<file path="config.mk">
export PLATFORM = asap7
export DESIGN_NAME = gen_case_arbiter
export DESIGN_NICKNAME = d
export VERILOG_FILES = /design/src/rtl/gen_arb_pkg.sv /design/src/rtl/gen_arb_rr_pick.sv /design/src/rtl/gen_case_arbiter.sv
export SDC_FILE = /design/constraint.sdc
export NUM_CORES = 1
export LEC_CHECK = 0
export ABC_AREA = 1
export BUFFER_PORTS_ARGS = -buffer_cell BUFx2_ASAP7_75t_R
export CORE_UTILIZATION = 49
export CORNER = BC
export DETAILED_ROUTE_END_ITERATION = 8
export PLACE_DENSITY = 0.76
export SLEW_MARGIN = 20
export SYNTH_ARGS = -nofsm -noshare
export SYNTH_HDL_FRONTEND = slang
export SYNTH_SLANG_ARGS = --single-unit
export TNS_END_PERCENT = 20
</file>
<file path="constraint.sdc">
# times in ps, capacitances in fF
create_clock -name clk -period 183 [get_ports clk]
set_clock_uncertainty 20 [all_clocks]
set_input_delay 9.15 -clock clk [delete_from_list [all_inputs] [get_ports clk]]
set_output_delay 9.15 -clock clk [all_outputs]
set_load 5 [all_outputs]
</file>
<file path="src/rtl/gen_arb_pkg.sv">
// Shared constants, state type and index helper for the generate-case arbiter.
package gen_arb_pkg;

    localparam int ARB_FIXED   = 0;
    localparam int ARB_RR      = 1;
    localparam int ARB_RR_HOLD = 2;
    localparam int MAX_REQ     = 16;

    typedef enum logic {IDLE, GRANT} arb_state_t;

    function automatic logic [3:0] oh2idx(input logic [MAX_REQ-1:0] oh);
        logic [3:0] idx;
        idx = '0;
        for (int i = 0; i < MAX_REQ; i++)
            if (oh[i]) idx = idx | 4'(i);
        return idx;
    endfunction

endpackage

</file>
<file path="src/rtl/gen_arb_rr_pick.sv">
// Rotating-priority pick: first set request at or above ptr_i, else wrap to the lowest.
module gen_arb_rr_pick #(
    parameter int N_REQ = 4,
    parameter int IDW   = 2
) (
    input  logic [N_REQ-1:0] req_i,
    input  logic [IDW-1:0]   ptr_i,
    output logic [N_REQ-1:0] win_o
);

    logic [N_REQ-1:0] hi;

    // x & -x isolates the lowest set bit, giving a one-hot result directly.
    assign hi    = req_i & ({N_REQ{1'b1}} << ptr_i);
    assign win_o = (|hi) ? (hi & (~hi + N_REQ'(1))) : (req_i & (~req_i + N_REQ'(1)));

endmodule

</file>
<file path="src/rtl/gen_case_arbiter.sv">
// N-way request/grant arbiter; the scheme (fixed, round-robin, round-robin with hold
// limit) is chosen at elaboration by a generate case on ARB_MODE.
module gen_case_arbiter
    import gen_arb_pkg::*;
#(
    parameter  int N_REQ    = 4,
    parameter  int ARB_MODE = 1,
    parameter  int MAX_HOLD = 8,
    localparam int IDW      = (N_REQ > 1) ? $clog2(N_REQ) : 1
) (
    input  logic             clk,
    input  logic             rst_n,
    input  logic [N_REQ-1:0] req,
    input  logic [N_REQ-1:0] last,
    output logic [N_REQ-1:0] gnt,
    output logic             gnt_valid,
    output logic [IDW-1:0]   gnt_id,
    output logic             hold_expired
);

    localparam logic [7:0] HOLD_LAST = 8'(MAX_HOLD - 1);

    arb_state_t       state_q, state_d;
    logic [N_REQ-1:0] gnt_q, gnt_d;
    logic [IDW-1:0]   gnt_id_q, gnt_id_d;
    logic [IDW-1:0]   ptr_q, ptr_d;
    logic [7:0]       hold_q, hold_d;
    logic             gnt_valid_q, hexp_q, hexp_d;

    logic [N_REQ-1:0] arb_req, win;
    logic [IDW-1:0]   win_id, nxt_ptr;
    logic             g_req, g_last, others, release_c, forced, take;

    assign g_req     = |(req & gnt_q);
    assign g_last    = |(last & gnt_q);
    assign others    = |(req & ~gnt_q);
    assign release_c = (state_q == GRANT) && (!g_req || g_last);
    assign forced    = (ARB_MODE == ARB_RR_HOLD) && (state_q == GRANT) && !release_c &&
                       (hold_q == HOLD_LAST) && others;

    // Rotating modes keep the outgoing owner out of the re-arbitration it triggers.
    assign arb_req = ((ARB_MODE != ARB_FIXED) && (state_q == GRANT)) ? (req & ~gnt_q) : req;

    generate
        case (ARB_MODE)
            ARB_FIXED: begin : g_fixed
                assign win = arb_req & (~arb_req + N_REQ'(1));
            end
            ARB_RR, ARB_RR_HOLD: begin : g_rr
                gen_arb_rr_pick #(.N_REQ(N_REQ), .IDW(IDW)) u_pick (
                    .req_i (arb_req),
                    .ptr_i (ptr_q),
                    .win_o (win)
                );
            end
            default: begin : g_bad
                $error("gen_case_arbiter: unsupported ARB_MODE %0d", ARB_MODE);
            end
        endcase
    endgenerate

    assign win_id  = IDW'(oh2idx(MAX_REQ'(win)));
    assign nxt_ptr = (win_id == IDW'(N_REQ - 1)) ? '0 : win_id + IDW'(1);

    always_comb begin
        state_d  = state_q;
        gnt_d    = gnt_q;
        gnt_id_d = gnt_id_q;
        ptr_d    = ptr_q;
        hold_d   = hold_q;
        hexp_d   = 1'b0;
        take     = 1'b0;
        unique case (state_q)
            IDLE: take = |arb_req;
            GRANT: begin
                if (release_c || forced) begin
                    if (|arb_req) begin
                        take = 1'b1;
                    end else begin
                        state_d  = IDLE;
                        gnt_d    = '0;
                        gnt_id_d = '0;
                        hold_d   = '0;
                    end
                end else if ((ARB_MODE == ARB_RR_HOLD) && (hold_q != HOLD_LAST)) begin
                    hold_d = hold_q + 8'd1;
                end
            end
        endcase
        if (take) begin
            state_d  = GRANT;
            gnt_d    = win;
            gnt_id_d = win_id;
            ptr_d    = nxt_ptr;
            hold_d   = '0;
            hexp_d   = forced;
        end
    end

    always_ff @(posedge clk or negedge rst_n) begin
        if (!rst_n) begin
            state_q     <= IDLE;
            gnt_q       <= '0;
            gnt_id_q    <= '0;
            ptr_q       <= '0;
            hold_q      <= '0;
            gnt_valid_q <= 1'b0;
            hexp_q      <= 1'b0;
        end else begin
            state_q     <= state_d;
            gnt_q       <= gnt_d;
            gnt_id_q    <= gnt_id_d;
            ptr_q       <= ptr_d;
            hold_q      <= hold_d;
            gnt_valid_q <= |gnt_d;
            hexp_q      <= hexp_d;
        end
    end

    assign gnt          = gnt_q;
    assign gnt_valid    = gnt_valid_q;
    assign gnt_id       = gnt_id_q;
    assign hold_expired = hexp_q;

endmodule
</file>
==> run_results.csv, run 1 <==
group,metric,value,unit
global_routing,grt_pass1_wl,382,um
place,place_area,16.1,um^2
synthesis,synthArstFlopShare,1.00,
worst_setup_path,end_kind,"flop",
floorplan,num_io_pins,18,
synthesis,ys_warn_count,1,
global_routing,grt_max_degree,11,
synthesis,synth_area,12.1,um^2
route,drt_wl_total,226,um
place,hpwl,188,um
synthesis,avgSynthCellArea,0.127,um^2
synthesis,synth_area_leader_cell,"DFFASRHQNx1",
timing,worst_slack,-32.7,ps
power_and_ir_drop,p_leak,9.47,nW
clock_network,clockBufferDepth,2,
route,antenna_left,0,
worst_setup_path,r2r_slack,-33,ps
global_routing,grt_pass1_vias,927,
synthesis,synth.most_common_cell,"NAND2x1",
floorplan,die_h,6.97,um
final_layout,fin_nets,158,
floorplan,die_w,6.97,um
floorplan,design.die.area,48.5,um^2
route,dr.pass1.iters,2,
timing,whs,-0.169,ps
synthesis,synth_area_leaders,"DFFASRHQNx1, OAI21x1, NAND2x1, NAND2x2, INVx1",
floorplan,core-area,23.9,um^2
timing,setup_viol,9,
hold_path,worstHoldStart,"req[3]",
place,gp_congestion,0.477,
route,vias,932,
clock_network,clock_sinks,10,
power_and_ir_drop,powerDensity,47700,nW/um^2
power_and_ir_drop,power,0.820,mW
synthesis,ys_seq_area_frac,0.314,
route,post_drt_via_cell_ratio,5.09,
final_layout,fin_area,17.2,um^2
clock_network,htreeDepth,1,
clock_network,cts_root_buffer,"BUFx2",
timing,drv_slew,0,
clock_network,cts_buffers,3,
final_layout,area_growth,42.1,%
worst_setup_path,worstPathRequired,179,ps
timing,slew_headroom,0.872,
clock_network,insertion_delay,29,ps
floorplan,fp-row-count,18,
timing,rsz0062_at_grt,"true",
worst_setup_path,path_class,"flop to flop",
timing,worst_pin_slew,41.0,ps
status,outcome,"complete, but fails checks",
hold_path,hold_depth,6,
synthesis,synthAdderAreaFrac,0,
place,io_buffers,16,
synthesis,synth_cells,95,
timing,setup_tns,-198,ps
synthesis,synth_cell_types,23,
hold_path,hold_class,"primary input to flop",
final_layout,n_antenna_cell,0,
power_and_ir_drop,ir_worst_vdd,14.5,mV
synthesis,synthSimpleGateAreaFrac,0.357,
hold_path,holdPathEnd,"state_q$_DFF_PN0_",
worst_setup_path,cp_cell_sequence,"BUFx3 > OAI21x1 > NAND2x2 > NOR2x2 > AOI21x1 > BUFx6f > NAND2x2 > OAI21x1 > NOR2x2 > NAND2x2",
clock_network,path_clk_slew,14,ps
timing,finalCritPeriodShare,1.18,
route,wire_per_inst,1.23,um
route,drtIter0Drc,4,
global_routing,groute.usage.overall,0.0599,
worst_setup_path,crit_top_cell,"NAND2x2",
timing,hold_viol,1,
worst_setup_path,worstReg2RegStart,"state_q$_DFF_PN0_",
final_layout,utilization,0.719,
route,drc,0,
worst_setup_path,critical-path-max-stage-delay,44,ps
synthesis,synth_compound_area_frac,0.235,
synthesis,synth_xor_area_frac,0,
worst_setup_path,crit_path_max_fanout,4,
timing,fmax,4.64,GHz
worst_setup_path,start_kind,"flop",
floorplan,initial_core_util,0.506,
synthesis,synth_common_cells,"NAND2x1, OAI21x1, INVx1",
timing,fin_crit,216,ps
synthesis,ys.flop_type,"DFFASRHQNx1",
worst_setup_path,reg2reg_depth,10,
synthesis,synth_comb_area_leader,"simple AND/OR/NAND/NOR gates",
synthesis,ys_ff_latch,10,
status,violations,"hold timing, setup timing",
worst_setup_path,cp_data_arrival_time,212,ps
final_layout,drive_gt1_frac,0.442,
synthesis,synth_top_area_frac,0.314,
worst_setup_path,slowest_stage,"DFFASRHQNx1",
clock_network,cts_tree,"done",
worst_setup_path,timing.rr.end,"gnt_valid$_DFF_PN0_",
job,drv_cap,0,
global_routing,grt-ovfl-total,0,
## critical path: cells and delay by family, from the launching register on
family | cells | cell delay [ps]
and+or+nand+nor | 5 | 58
DFF | 1 | 44
AOI/OAI and AO/OA | 3 | 43
buffers and inverters | 2 | 35
## state kept, by name, summed over array words and instances, names as in the netlist
signal	flops
gnt_id	2
gnt_valid	1
gnt	4
ptr_q	2
state_q	1
## cell usage in the layout, fill, tap and decap left out, drive strengths merged
cell type	count
BUF	45
NAND2	23
INV	17
OAI21	13
DFFASRHQN	10
TIEHI	10
NOR2	9
AOI21	4
OAI22	2
AOI22	2
NAND3	2
NOR3	2
AO21	2
AND2	2
OR2	1
OA21	1
AND3	1
TIELO	1
## final cells by class
| type | instances | area [um^2] |
|---|---|---|
| multi-input cells | 64 | 7.28 |
| inverters | 17 | 0.831 |
| clock buffers | 4 | 0.394 |
| fillers | 133 | 6.71 |
| flip-flops and latches | 10 | 3.79 |
| repair buffers | 41 | 3.35 |
| well taps | 36 | 1.05 |
| tie cells | 11 | 0.481 |
## kinds of logic after synthesis
family	after synthesis
and+or+nand+nor	40
AOI/OAI and AO/OA	24
buffers and inverters	19
other	2
DFF	10
## per-layer routing
layer,vias up,GRT usage,wire length [um]
M6,0,0,0
M4,8,0.0162,16
M3,39,0.137,124
M2,496,0.119,81
M1,389,-,-
M7,-,0,0
M5,0,0.0165,4
## report_power, final
part / internal (mW) / switching [mW] / leakage, nW
Combinational: 0.241 / 0.335 / 8.04
Sequential: 0.132 / 0.0355 / 1.15
Clock: 0.0463 / 0.0294 / 0.283
Total: 0.419 / 0.400 / 9.47
## what timing repair did
action | in CTS | in global routing
pin swaps | 1 | 8
gates resized for setup | 0 | 2
hold endpoints to repair | 10 | 0
setup buffers | 0 | 3
hold buffers | 4 | 0
endpoints found under the setup margin | 9 | 9
## metrics by stage
stage / hold WS (ps) / instances / setup WS, ps
after global routing: 1.78 / 183 / -40.4
after detailed placement: -5.96 / 172 / -32.4
after floorplan: -27.8 / 104 / -34.0
after global placement: -5.93 / 172 / -28.7
final: -0.169 / 183 / -32.7
after CTS: 0.562 / 180 / -33.3
## worst max-delay path by stage
stage                                  from                   to  slack, ps  cells past startpoint
final                     state_q$_DFF_PN0_  gnt_valid$_DFF_PN0_        -33                     10
after global routing      state_q$_DFF_PN0_  gnt_valid$_DFF_PN0_        -40                     10
after CTS                 state_q$_DFF_PN0_  gnt_valid$_DFF_PN0_        -33                      9
after detailed placement  state_q$_DFF_PN0_  gnt_valid$_DFF_PN0_        -32                      9
after global placement    state_q$_DFF_PN0_  gnt_valid$_DFF_PN0_        -29                      9
after floorplan            gnt[1]$_DFF_PN0_  gnt_valid$_DFF_PN0_        -34                     10
No activity file was read; power rests on OpenSTA's default activity.
==> run 2: changes to the inputs <==
Settings changed: TNS_END_PERCENT 20 to default.
==> run 2 against run 1 <==
The run ends with setup timing unresolved. Utilization is 0.61 points higher. Non-clock buffer count grew 3. Die area did not move. Clock power is 0.5% higher. Wire length is 3.1% higher. Clock-buffer cell count stayed put. Combinational power is 1% lower. Worst hold slack better by 2.7 ps. Critical path depth is 1 lower. Sequential power hardly changed. Via count increased by 2.7%.
==> run_results.csv, run 2 (synthesis results as in run 1) <==
group,metric,value,unit
worst_setup_path,reg2reg_depth,9,
global_routing,grt_max_degree,11,
timing,fin_crit,216,ps
power_and_ir_drop,p_leak,9.48,nW
route,vias,957,
worst_setup_path,r2r_slack,-33,ps
global_routing,groute.usage.overall,0.0648,
floorplan,num_io_pins,18,
power_and_ir_drop,powerDensity,47100,nW/um^2
route,post_drt_via_cell_ratio,5.15,
worst_setup_path,critical-path-max-stage-delay,43,ps
final_layout,n_antenna_cell,0,
worst_setup_path,slowest_stage,"DFFASRHQNx1",
clock_network,clock_sinks,10,
global_routing,grt-ovfl-total,0,
worst_setup_path,cp_cell_sequence,"BUFx6f > OAI21x1 > NAND2x2 > NOR2x2 > AOI21x1 > OAI21x1 > NAND2x2 > NOR2x2 > NAND2x2",
place,gp_congestion,0.478,
worst_setup_path,timing.rr.end,"gnt_valid$_DFF_PN0_",
timing,hold_viol,0,
timing,rsz0062_at_grt,"true",
floorplan,die_h,6.97,um
status,outcome,"complete, but fails checks",
hold_path,worstHoldStart,"req[3]",
floorplan,core-area,23.9,um^2
timing,setup_viol,9,
clock_network,cts_tree,"done",
route,drc,0,
timing,fmax,4.63,GHz
worst_setup_path,worstPathRequired,179,ps
hold_path,hold_depth,6,
floorplan,initial_core_util,0.506,
timing,setup_tns,-193,ps
global_routing,grt_pass1_vias,980,
final_layout,final_cell_mix,"BUFx2, BUFx3, NAND2x1",
power_and_ir_drop,ir_worst_vdd,18.6,mV
worst_setup_path,crit_family,"simple AND/OR/NAND/NOR gates",
route,dr.pass1.iters,2,
worst_setup_path,worstReg2RegStart,"state_q$_DFF_PN0_",
timing,drv_slew,0,
worst_setup_path,cp_data_arrival_time,212,ps
place,place_area,16.2,um^2
route,antenna_left,0,
final_layout,area_growth,43.3,%
route,drt_wl_total,233,um
job,drv_cap,0,
timing,slew_headroom,0.860,
clock_network,cts_buffers,3,
clock_network,clockBufferDepth,2,
status,violations,"setup timing",
hold_path,hold_class,"primary input to flop",
worst_setup_path,crit_top_cell,"NAND2x2",
final_layout,fin_nets,161,
timing,worst_pin_slew,44.8,ps
final_layout,stdcell_count,186,
floorplan,fp-row-count,18,
timing,whs,2.52,ps
place,io_buffers,16,
global_routing,grt_pass1_wl,410,um
final_layout,final_common_cell,"BUFx2",
worst_setup_path,crit_path_max_fanout,6,
clock_network,insertion_delay,29,ps
final_layout,largest_reg_flops,4,
floorplan,design.die.area,48.5,um^2
timing,worst_slack,-32.9,ps
timing,finalCritPeriodShare,1.18,
place,hpwl,193,um
power_and_ir_drop,power,0.816,mW
worst_setup_path,start_kind,"flop",
route,drtIter0Drc,23,
clock_network,htreeDepth,1,
clock_network,path_clk_slew,15,ps
clock_network,cts_root_buffer,"BUFx2",
floorplan,die_w,6.97,um
route,wire_per_inst,1.25,um
worst_setup_path,path_class,"flop to flop",
final_layout,fin_area,17.3,um^2
worst_setup_path,crit_buf_inv,1,
final_layout,drive_gt1_frac,0.447,
worst_setup_path,end_kind,"flop",
place,placed_cells,173,
hold_path,holdPathEnd,"state_q$_DFF_PN0_",
==> run 2: changes by cell type in the layout (fill, tap and decap cells not counted), sizes merged <==
cell,previous run,this run
BUF,45,48
==> run 2: where the power goes <==
part,internal (mW),switching (mW),leakage (nW),total (mW)
sequential,0.132,0.0373,1.15,0.169
clock,0.0464,0.0297,0.283,0.0761
combinational,0.242,0.329,8.05,0.571
total,0.420,0.396,9.48,0.816
==> run 2: tightest hold or removal path, stage by stage <==
cell and delay [ps]:
BUFx2 12, OAI21x1 8, NAND2x2 8, NOR2x2 8, INVx1 5, AO21x1 13
==> run 2: final cells by class <==
class	instances	area [um^2]
multi-input combinational	64	7.16
fill	132	6.56
sequential	10	3.79
timing repair buffer	44	3.60
tap	36	1.05
inverter	17	0.846
tie	11	0.481
clock buffer	4	0.394
==> run 2: timing repair <==
| item | CTS | global route |
|---|---|---|
| endpoints found under the setup margin | 9 | 9 |
| hold buffers | 5 | 0 |
| endpoints found under the hold margin | 11 | 0 |
| pin swaps | 10 | 4 |
| resized for setup | 1 | 0 |
| setup buffers | 3 | 1 |
==> run 2: through the flow <==
stage          setup WS, ps   util
2_1_floorplan         -33.1      -
3_3_place_gp          -29.8  0.678
3_5_place_dp          -32.5  0.678
4_1_cts               -32.5  0.722
5_1_grt               -41.7  0.725
6_report              -32.9  0.725
==> run 2: how the worst max path moves through the flow <==
stage / start / endpoint / depth (start not counted)
2_1_floorplan: gnt[1]$_DFF_PN0_ / gnt_valid$_DFF_PN0_ / 10
5_1_grt: state_q$_DFF_PN0_ / gnt_valid$_DFF_PN0_ / 10
3_5_place_dp: state_q$_DFF_PN0_ / gnt_valid$_DFF_PN0_ / 9
3_3_place_gp: gnt[3]$_DFF_PN0_ / gnt_valid$_DFF_PN0_ / 10
4_1_cts: state_q$_DFF_PN0_ / gnt_valid$_DFF_PN0_ / 9
6_report: state_q$_DFF_PN0_ / gnt_valid$_DFF_PN0_ / 9
==> run 2: routing by layer <==
layer / routed length, um / up-vias / share of wire / GRT usage
M1: - / 395 / - / -
M2: 82 / 514 / 0.35 / 0.122
M3: 130 / 38 / 0.56 / 0.152
M4: 12 / 10 / 0.052 / 0.0170
M5: 8 / 0 / 0.034 / 0.0200
M6: 0 / 0 / 0 / 0
M7: 0 / - / 0 / 0
==> run 3: changes to the inputs <==
Settings changed: CORE_ASPECT_RATIO from default to 1.2.
==> run 3 against run 2 <==
The run still ends with setup timing unresolved. Clock power fell by 0.8%. Final cell count did not move. Maximum frequency fell by 1.8%. Power fell by 0.62%. Global-route usage fell by 0.18 points. Clock-buffer cell count did not move. Wire length rose by 5.2%. Via count rose by 0.10%. Combinational power barely moved. Largest cell class unchanged. Utilization rose by 2.4 points.
==> run_results.csv, run 3 (synthesis results as in run 1) <==
group,metric,value,unit
status,outcome,"complete, but fails checks",
status,violations,"setup timing",
timing,setup_viol,9,
worst_setup_path,crit_path_max_fanout,7,
power_and_ir_drop,ir_worst_vdd,20.0,mV
route,drc,0,
place,place_area,15.8,um^2
global_routing,grt-ovfl-total,0,
place,gp_congestion,0.471,
place,io_buffers,16,
global_routing,grt_pass1_vias,950,
route,dr.pass1.iters,2,
timing,worst_slack,-36.9,ps
final_layout,regArea,3.79,um^2
route,wire_per_inst,1.32,um
worst_setup_path,end_kind,"flop",
timing,finalCritPeriodShare,1.20,
clock_network,cts_buffers,3,
route,vias,958,
power_and_ir_drop,power,0.811,mW
floorplan,fp-row-count,19,
worst_setup_path,slowest_stage,"DFFASRHQNx1",
final_layout,fin_nets,159,
floorplan,design.die.area,48.6,um^2
floorplan,core-area,23.0,um^2
global_routing,grt_max_degree,11,
timing,hold_viol,0,
floorplan,initial_core_util,0.526,
final_layout,fin_area,17.2,um^2
route,antenna_left,0,
timing,fmax,4.55,GHz
global_routing,grt_pass1_wl,392,um
worst_setup_path,critical-path-max-stage-delay,43,ps
clock_network,insertion_delay,30,ps
worst_setup_path,crit_top_cell,"NAND2x2",
final_layout,multiInputGateArea,7.22,um^2
clock_network,clockBufferDepth,2,
worst_setup_path,crit_buf_inv,1,
clock_network,clock_sinks,10,
power_and_ir_drop,p_leak,9.43,nW
worst_setup_path,worstReg2RegStart,"state_q$_DFF_PN0_",
timing,rsz0062_at_grt,"true",
timing,worst_pin_slew,45.5,ps
final_layout,largest_reg_flops,4,
final_layout,final_common_cell,"BUFx2",
hold_path,worstHoldStart,"req[3]",
timing,drv_slew,0,
floorplan,die_w,6.53,um
worst_setup_path,path_class,"flop to flop",
power_and_ir_drop,powerDensity,47100,nW/um^2
worst_setup_path,cp-startpoint,"state_q$_DFF_PN0_",
floorplan,die_h,7.44,um
global_routing,groute.usage.overall,0.0630,
worst_setup_path,cp_data_arrival_time,218,ps
route,drtIter0Drc,7,
final_layout,area_growth,42.6,%
place,hpwl,193,um
floorplan,num_io_pins,18,
timing,setup_tns,-217,ps
worst_setup_path,worstPathRequired,182,ps
final_layout,utilization,0.750,
job,drv_cap,0,
worst_setup_path,start_kind,"flop",
final_layout,drive_gt1_frac,0.439,
final_layout,fill_cells,119,
clock_network,path_clk_slew,16,ps
route,post_drt_via_cell_ratio,5.15,
final_layout,final_cell_mix,"BUFx2, BUFx3, NAND2x1",
clock_network,cts_tree,"done",
timing,fin_crit,220,ps
clock_network,cts_root_buffer,"BUFx2",
final_layout,n_antenna_cell,0,
clock_network,htreeDepth,1,
timing,slew_headroom,0.858,
route,drt_wl_total,245,um
worst_setup_path,cp_cell_sequence,"BUFx6f > OAI21x1 > NAND2x2 > NOR2x2 > AOI21x1 > OAI21x1 > NAND2x2 > NOR2x2 > NAND2x2",
worst_setup_path,crit_family,"simple AND/OR/NAND/NOR gates",
hold_path,hold_class,"primary input to flop",
[run 3: cell count changes in the layout (fill, tap and decap cells not counted), sizes merged]
cell | previous run | this run
BUF | 48 | 46
[run 3: final timing paths]
path / to / slack, ps / cells past startpoint
max: gnt_valid$_DFF_PN0_ / -37 / 9
min: state_q$_DFF_PN0_ / 0.9 / 6
max reg2reg: gnt_valid$_DFF_PN0_ / -37 / 9
min reg2reg: gnt_id[0]$_DFFE_PN0P_ / 18 / 1
max in group asynchronous: gnt_id[0]$_DFFE_PN0P_ / 127 / 5
min in group asynchronous: gnt[2]$_DFF_PN0_ / 3 / 5
[run 3: worst reg2reg max path: cells and delay by family, from the launching register on]
family / cells / stage delay, ps
simple gates: 5 / 64
flops: 1 / 43
buf+inv: 1 / 17
compound gates: 3 / 64
[run 3: final cells by class]
class,instances,area share
Clock buffer,4,0.0228
Multi-Input combinational cell,64,0.419
Tap cell,38,0.0643
Tie cell,11,0.0279
Inverter,17,0.0482
Timing Repair Buffer,42,0.198
Sequential cell,10,0.220
[run 3: timing repair]
item / 4_1_cts / 5_1_grt
endpoints found under the hold margin: 12 / 0
resized for setup: 1 / 0
endpoints found under the setup margin: 9 / 9
hold buffers: 6 / 0
setup buffers: 4 / 2
pin swaps: 6 / 3
[run 3: stage by stage]
step,setup WS (ps),hold WS (ps),std cells
floorplan,-33.1,-27.8,104
global placement,-31.6,-5.98,170
detailed placement,-33.0,-5.98,170
CTS,-33.2,0.316,184
global route,-46.0,1.55,186
finish,-36.9,0.928,186
[run 3: power breakdown]
group | internal, mW | total [mW] | switching, mW
Sequential | 0.132 | 0.167 | 0.0354
Combinational | 0.235 | 0.569 | 0.334
Clock | 0.0463 | 0.0755 | 0.0292
[run 3: per-layer routing]
layer  up-vias  global-route usage  wire length [um]
M3          53               0.146               146
M1         391                   -                 -
M2         502               0.111                71
M4          12              0.0340                22
M7           -                   0                 0
M5           0              0.0119                 5
M6           0                   0                 0
